$ cat src/rtl/dc_fu_pkg.sv
// Shared types and constants for the fetch-unit AXI burst reader.
// Latency: n/a (definitions only).
// Backpressure: n/a (definitions only).
package dc_fu_pkg;

    typedef enum logic [1:0] {
        ST_IDLE  = 2'd0,
        ST_ADDR  = 2'd1,
        ST_DATA  = 2'd2,
        ST_CHECK = 2'd3
    } fetch_state_t;

    localparam logic [1:0] AXI_BURST_INCR = 2'b01;

    localparam logic [1:0] RESP_OKAY   = 2'b00;
    localparam logic [1:0] RESP_EXOKAY = 2'b01;
    localparam logic [1:0] RESP_SLVERR = 2'b10;
    localparam logic [1:0] RESP_DECERR = 2'b11;

    // AXI bursts must not cross this many bytes
    localparam int unsigned PAGE_BYTES = 4096;

endpackage

$ cat src/rtl/dc_fu_burst_len_calc.sv
// Burst length = min(remaining, MAX_BURST_LEN, beats left before the next 4 KB page).
// Latency: purely combinational.
// Backpressure: none; result is only consumed when a burst is launched.
module dc_fu_burst_len_calc
    import dc_fu_pkg::*;
#(
    parameter int REM_WIDTH     = 16,
    parameter int BYTE_SHIFT    = 3,
    parameter int MAX_BURST_LEN = 16
) (
    input  logic [REM_WIDTH-1:0] remaining,
    input  logic [11:0]          page_offset,
    output logic [8:0]           len
);

    // Common compare width wide enough for the word count and a full page of byte beats
    localparam int CW = (REM_WIDTH > 13) ? REM_WIDTH : 13;

    logic [12:0]   page_beats;
    logic [CW-1:0] cap;

    // Three-way minimum; result never exceeds MAX_BURST_LEN so it fits in 9 bits
    always_comb begin
        page_beats = (13'(PAGE_BYTES) - {1'b0, page_offset}) >> BYTE_SHIFT;
        cap        = CW'(MAX_BURST_LEN);
        if (CW'(page_beats) < cap) cap = CW'(page_beats);
        if (CW'(remaining) < cap)  cap = CW'(remaining);
        len = 9'(cap);
    end

endmodule

$ cat src/rtl/dc_fu_axi_burst_reader.sv
// Line-fetch read engine: splits one command into 4 KB-safe AXI4 INCR bursts, one outstanding at a time.
// Latency: AR issued 1 cycle after start_fetch; R beats pass straight through; 1 CHECK cycle per burst.
// Backpressure: m_rready follows out_ready & en; en low freezes all state. DC_FU_ABORT_ON_ERROR_EN stops after an errored burst.
module dc_fu_axi_burst_reader
    import dc_fu_pkg::*;
#(
    parameter int AXI_ARADDR_WIDTH       = 32,
    parameter int AXI_DATA_WIDTH         = 64,
    parameter int FETCH_WORD_COUNT_WIDTH = 16,
    parameter int MAX_BURST_LEN          = 16
) (
    input  logic                              clk,
    input  logic                              nrst,
    input  logic                              en,
    input  logic                              start_fetch,
    input  logic [FETCH_WORD_COUNT_WIDTH-1:0] fetch_word_count,
    input  logic [AXI_ARADDR_WIDTH-1:0]       line_addr,
    output logic                              fetch_in_progress,
    output logic [1:0]                        error_flag,
    output logic [AXI_ARADDR_WIDTH-1:0]       m_araddr,
    output logic [7:0]                        m_arlen,
    output logic [2:0]                        m_arsize,
    output logic [1:0]                        m_arburst,
    output logic                              m_arvalid,
    input  logic                              m_arready,
    input  logic [AXI_DATA_WIDTH-1:0]         m_rdata,
    input  logic [1:0]                        m_rresp,
    input  logic                              m_rlast,
    input  logic                              m_rvalid,
    output logic                              m_rready,
    output logic [AXI_DATA_WIDTH-1:0]         out_data,
    output logic                              out_last,
    output logic                              out_valid,
    input  logic                              out_ready
);

    localparam int BYTES_PER_BEAT = AXI_DATA_WIDTH / 8;
    localparam int BYTE_SHIFT     = $clog2(BYTES_PER_BEAT);

    fetch_state_t                      state;
    logic [AXI_ARADDR_WIDTH-1:0]       addr_q;
    logic [FETCH_WORD_COUNT_WIDTH-1:0] remaining_q;

    logic [AXI_ARADDR_WIDTH-1:0]       aligned_line_addr;
    logic [FETCH_WORD_COUNT_WIDTH-1:0] calc_rem;
    logic [11:0]                       calc_page_off;
    logic [8:0]                        calc_len;
    logic [8:0]                        burst_len;
    logic                              r_beat;
    logic                              check_more;

    assign aligned_line_addr = line_addr & ~AXI_ARADDR_WIDTH'(BYTES_PER_BEAT - 1);

    // In IDLE the first burst is sized from the incoming command, otherwise from the running state
    always_comb begin
        calc_rem      = remaining_q;
        calc_page_off = addr_q[11:0];
        if (state == ST_IDLE) begin
            calc_rem      = fetch_word_count;
            calc_page_off = aligned_line_addr[11:0];
        end
    end

    dc_fu_burst_len_calc #(
        .REM_WIDTH    (FETCH_WORD_COUNT_WIDTH),
        .BYTE_SHIFT   (BYTE_SHIFT),
        .MAX_BURST_LEN(MAX_BURST_LEN)
    ) u_len_calc (
        .remaining  (calc_rem),
        .page_offset(calc_page_off),
        .len        (calc_len)
    );

    assign burst_len = {1'b0, m_arlen} + 9'd1;

    assign m_arsize  = 3'(BYTE_SHIFT);
    assign m_arburst = AXI_BURST_INCR;
    assign m_rready  = (state == ST_DATA) & out_ready & en;
    assign out_valid = (state == ST_DATA) & m_rvalid & en;
    assign out_data  = m_rdata;
    assign out_last  = (state == ST_DATA) & m_rlast & (remaining_q == '0);
    assign r_beat    = m_rvalid & m_rready;

`ifdef DC_FU_ABORT_ON_ERROR_EN
    // An errored command ends after the burst in flight has drained
    assign check_more = (remaining_q != '0) && (error_flag == RESP_OKAY);
`else
    assign check_more = (remaining_q != '0);
`endif

    // Command FSM with registered AR channel and status outputs
    always_ff @(posedge clk) begin
        if (!nrst) begin
            state             <= ST_IDLE;
            addr_q            <= '0;
            remaining_q       <= '0;
            fetch_in_progress <= 1'b0;
            error_flag        <= RESP_OKAY;
            m_arvalid         <= 1'b0;
            m_araddr          <= '0;
            m_arlen           <= '0;
        end else if (en) begin
            case (state)
                ST_IDLE: begin
                    if (start_fetch) begin
                        addr_q            <= aligned_line_addr;
                        remaining_q       <= fetch_word_count;
                        error_flag        <= RESP_OKAY;
                        fetch_in_progress <= 1'b1;
                        if (fetch_word_count != '0) begin
                            state     <= ST_ADDR;
                            m_arvalid <= 1'b1;
                            m_araddr  <= aligned_line_addr;
                            m_arlen   <= 8'(calc_len - 9'd1);
                        end else begin
                            state <= ST_CHECK;
                        end
                    end
                end
                ST_ADDR: begin
                    if (m_arready) begin
                        m_arvalid   <= 1'b0;
                        addr_q      <= addr_q + (AXI_ARADDR_WIDTH'(burst_len) << BYTE_SHIFT);
                        remaining_q <= remaining_q - FETCH_WORD_COUNT_WIDTH'(burst_len);
                        state       <= ST_DATA;
                    end
                end
                ST_DATA: begin
                    if (r_beat) begin
                        if ((m_rresp != RESP_OKAY) && (error_flag == RESP_OKAY)) begin
                            error_flag <= m_rresp;
                        end
                        if (m_rlast) begin
                            state <= ST_CHECK;
                        end
                    end
                end
                ST_CHECK: begin
                    if (check_more) begin
                        state     <= ST_ADDR;
                        m_arvalid <= 1'b1;
                        m_araddr  <= addr_q;
                        m_arlen   <= 8'(calc_len - 9'd1);
                    end else begin
                        remaining_q       <= '0;
                        fetch_in_progress <= 1'b0;
                        state             <= ST_IDLE;
                    end
                end
                default: state <= ST_IDLE;
            endcase
        end
    end

endmodule

$ cat config.mk
export PLATFORM = ihp-sg13g2
export DESIGN_NAME = dc_fu_axi_burst_reader
export DESIGN_NICKNAME = d
export VERILOG_FILES = /design/src/rtl/dc_fu_pkg.sv /design/src/rtl/dc_fu_burst_len_calc.sv /design/src/rtl/dc_fu_axi_burst_reader.sv
export SDC_FILE = /design/constraint.sdc
export NUM_CORES = 1
export LEC_CHECK = 0
export BUFFER_PORTS_ARGS = -buffer_cell sg13g2_buf_2
export CAP_MARGIN = 20
export CORE_MARGIN = 17
export CORE_UTILIZATION = 52
export CTS_BUF_LIST = sg13g2_buf_4 sg13g2_buf_8
export DETAILED_ROUTE_END_ITERATION = 10
export GPL_ROUTABILITY_DRIVEN = 0
export GPL_TIMING_DRIVEN = 0
export PLACE_DENSITY_LB_ADDON = 0.12
export SYNTH_ARGS = -nofsm -noshare
export SYNTH_HDL_FRONTEND = slang
export SYNTH_HIERARCHICAL = 1
export SYNTH_SLANG_ARGS = --single-unit
$ cat constraint.sdc
create_clock -name clk -period 3.35 [get_ports clk]
set_clock_uncertainty 0.05 [all_clocks]
set_input_delay 0.335 -clock clk [delete_from_list [all_inputs] [get_ports clk]]
set_output_delay 0.335 -clock clk [all_outputs]
set_load 0.005 [all_outputs]
==> metrics.md <==
| Metric | Value |
|---|---|
| Status | `complete, but fails checks` |
| Violated checks | `fanout limit` |
| Final worst-path cycle share | `94.87%` |
| Fin Hold WS | `240.8 ps` |
| WL Metal2 | `19820 µm` |
| Setup Crit Path Kind | `flop to flop` |
| Metal3 wire length | `18410 µm` |
| CP Cell Sequence | `buf_1 > nor2_1 > buf_2 > buf_8 > buf_2 > buf_4 > mux2_1 > and4_2 > nand2_2 > a221oi_1 > and3_1 > buf_2 > buf_2 > or4_1 > nand4_1 > nor3_2 > nor2b_2 > nor2b_2 > nor2b_2 > nor2b_1 > xnor2_1 > nand2_1 > o21ai_1 > nor2_1` |
| DR DRC count | `0` |
| Max-fanout violation count | `1` |
| Share of cells above drive strength 1 | `15.68%` |
| Crit path DAT | `3250 ps` |
| Hold Crit Depth | `3` |
| Port bufs | `163` |
| Synth Warn # | `4` |
| Drt wl/cell | `28.72 µm` |
| Area delta synth->final | `24.49%` |
| Reg clk slew, reported paths | `30 ps` |
| Sequential cell area | `0.004360 mm²` |
| Area occupied by multi-input gates | `0.007615 mm²` |
| Number of global-route vias before repair | `8559` |
| Clock Sinks | `89` |
| Pre-Repair DR Iteration Count | `5` |
| CTS Buffer Depth | `2` |
| Clock Latency Late Sink | `240 ps` |
| Grt ovf | `0` |
| Iteration-0 DRC Markers | `694` |
| Initial antenna violation count | `0` |
| Final Critical Period | `3178 ps` |
| CTS tree | `done` |
| Fin. Hold Viols | `0` |
| Core Util, Final | `66.22%` |
| Synthesized area per cell | `12.64 µm²` |
| Die area | `0.03845 mm²` |
| CP peak stage delay | `240 ps` |
| Tapcells | `0` |
| CTS buffer count | `17` |
| Post-route ant nets | `0` |
| CTS H-tree depth | `4` |
| Achievable frequency | `0.3146 GHz` |
| Maximum VDD drop | `0.003884 V` |
| Initial Util | `53.19%` |
| DIE WIDTH | `196.1 µm` |
| Row cnt | `42` |
| Worst reg-to-reg path cell count | `24` |
| Most used cell, CP | `buf_2` |
| CP max stage cell | `and4_2` |
| DR vias | `8924` |
| Total detailed-routing wirelength | `41760 µm` |
| Clock Tree Root | `buf_8` |
| Placeable Area | `0.02568 mm²` |
| Max capacitance violation total | `0` |
| CTS Hold Bufs | `0` |
| Setup crit end kind | `flop` |
| Mapped Area | `0.01366 mm²` |
| Mapped Cells | `1081` |
| Relative slew margins | `83.08%` |
| Die H | `196.1 µm` |
| Leading cell type in the layout, fill and taps excluded | `buf_1` |
| Ports | `238` |
| Leak | `613.1 nW` |
| Area after DPL | `0.01642 mm²` |
| Global-route wire length before repair | `62810 µm` |
| PwrDens | `175.9 mW/mm²` |
| Fin nets | `1571` |
| WL Metal4 | `3310 µm` |
| Diodes inserted | `0` |
| Post-DP HPWL | `34280 µm` |
| Final instance area | `0.01701 mm²` |
| Worst Slack Setup Final | `171.7 ps` |
| Largest net degree at the start of global routing | `17` |
| DR vias/cell | `6.138` |
| Final setup vio count | `0` |
| Number of fill cells | `1441` |
| CP Max Fanout | `8` |
| Most frequent cells in the layout | `228 x buf_1, 177 x buf_2, 128 x nand2_1` |
| Pins Over Slew Limit | `0` |
| Crit path required time | `3420 ps` |
| Critical path startpoint category | `flop` |
| GRT Overall Usage | `14.25%` |
| Placement Setup Slack | `-381.6 ps` |
| HP Class | `input port to flop` |
| Slew @ Worst Pin | `424.2 ps` |
layer usage:
| metal | GRT usage [%] | up-vias | part of all wire, % |
|---|---|---|---|
| Metal5 | 0 | - | 0.52 |
| Metal4 | 1.023 | 18 | 7.9 |
| Metal3 | 22.43 | 478 | 44 |
| Metal2 | 35.06 | 4056 | 47 |
| Metal1 | - | 4372 | - |
stage by stage:
| stage | setup TNS (ps) | total power, mW | cells |
|---|---|---|---|
| floorplan | 0 | 2.036 | 1184 |
| detailed placement | -1040 | 2.302 | 1420 |
| finish | 0 | 2.992 | 1454 |
| global route | -13.06 | 3.112 | 1454 |
| CTS | 0 | 2.975 | 1448 |
| global placement | -219.2 | 2.253 | 1347 |
cell type report:
cell class / count / area share [%]
multi-input cells: 778 / 44.78
flip-flops and latches: 89 / 25.64
repair buffers: 246 / 12.57
plain buffers: 176 / 8.791
tie cells: 106 / 4.524
clock buffers: 17 / 2.358
inverters: 35 / 1.120
clock inverters: 7 / 0.2240
power breakdown:
group          internal (mW)  switching (mW)
Combinational          0.309           0.433
Clock                  0.376           0.297
Sequential              1.54          0.0326
worst max-delay path, delay by kind of cell (launching register included):
kind                      cells  cell delay, ps
DFF                           1             170
xor gates and xnor gates      1              80
and+or+nand+nor              13            1700
buffers and inverters         7             780
AOI/OAI and AO/OA             2             170
muxes                         1             120
sequential cells by signal (all words and copies together) (netlist names):
name and cells:
state 2, m_arlen 8, remaining_q 16, m_arvalid 1
error_flag 2, addr_q 29, fetch_in_progress 1, m_araddr 30
timing repair:
item | 4_1_cts | 5_1_grt
pin swaps | 3 | 3
setup endpoints to repair | 4 | 3
cloned | 0 | 0
setup buffers | 4 | 6
gates resized for setup | 7 | 12
final timing paths:
path / start / end / slack [ps]
setup / recovery: state[0]$_SDFFE_PN0P_ / m_arlen[7]$_SDFFE_PN0P_ / 170
hold / removal: m_rresp[1] / error_flag[1]$_SDFFE_PN0P_ / 240
setup reg to reg: state[0]$_SDFFE_PN0P_ / m_arlen[7]$_SDFFE_PN0P_ / 170
hold reg to reg: m_araddr[2]$_SDFFE_PN0P_ / m_araddr[2]$_SDFFE_PN0P_ / 240
(Power assumes the default switching activity.)
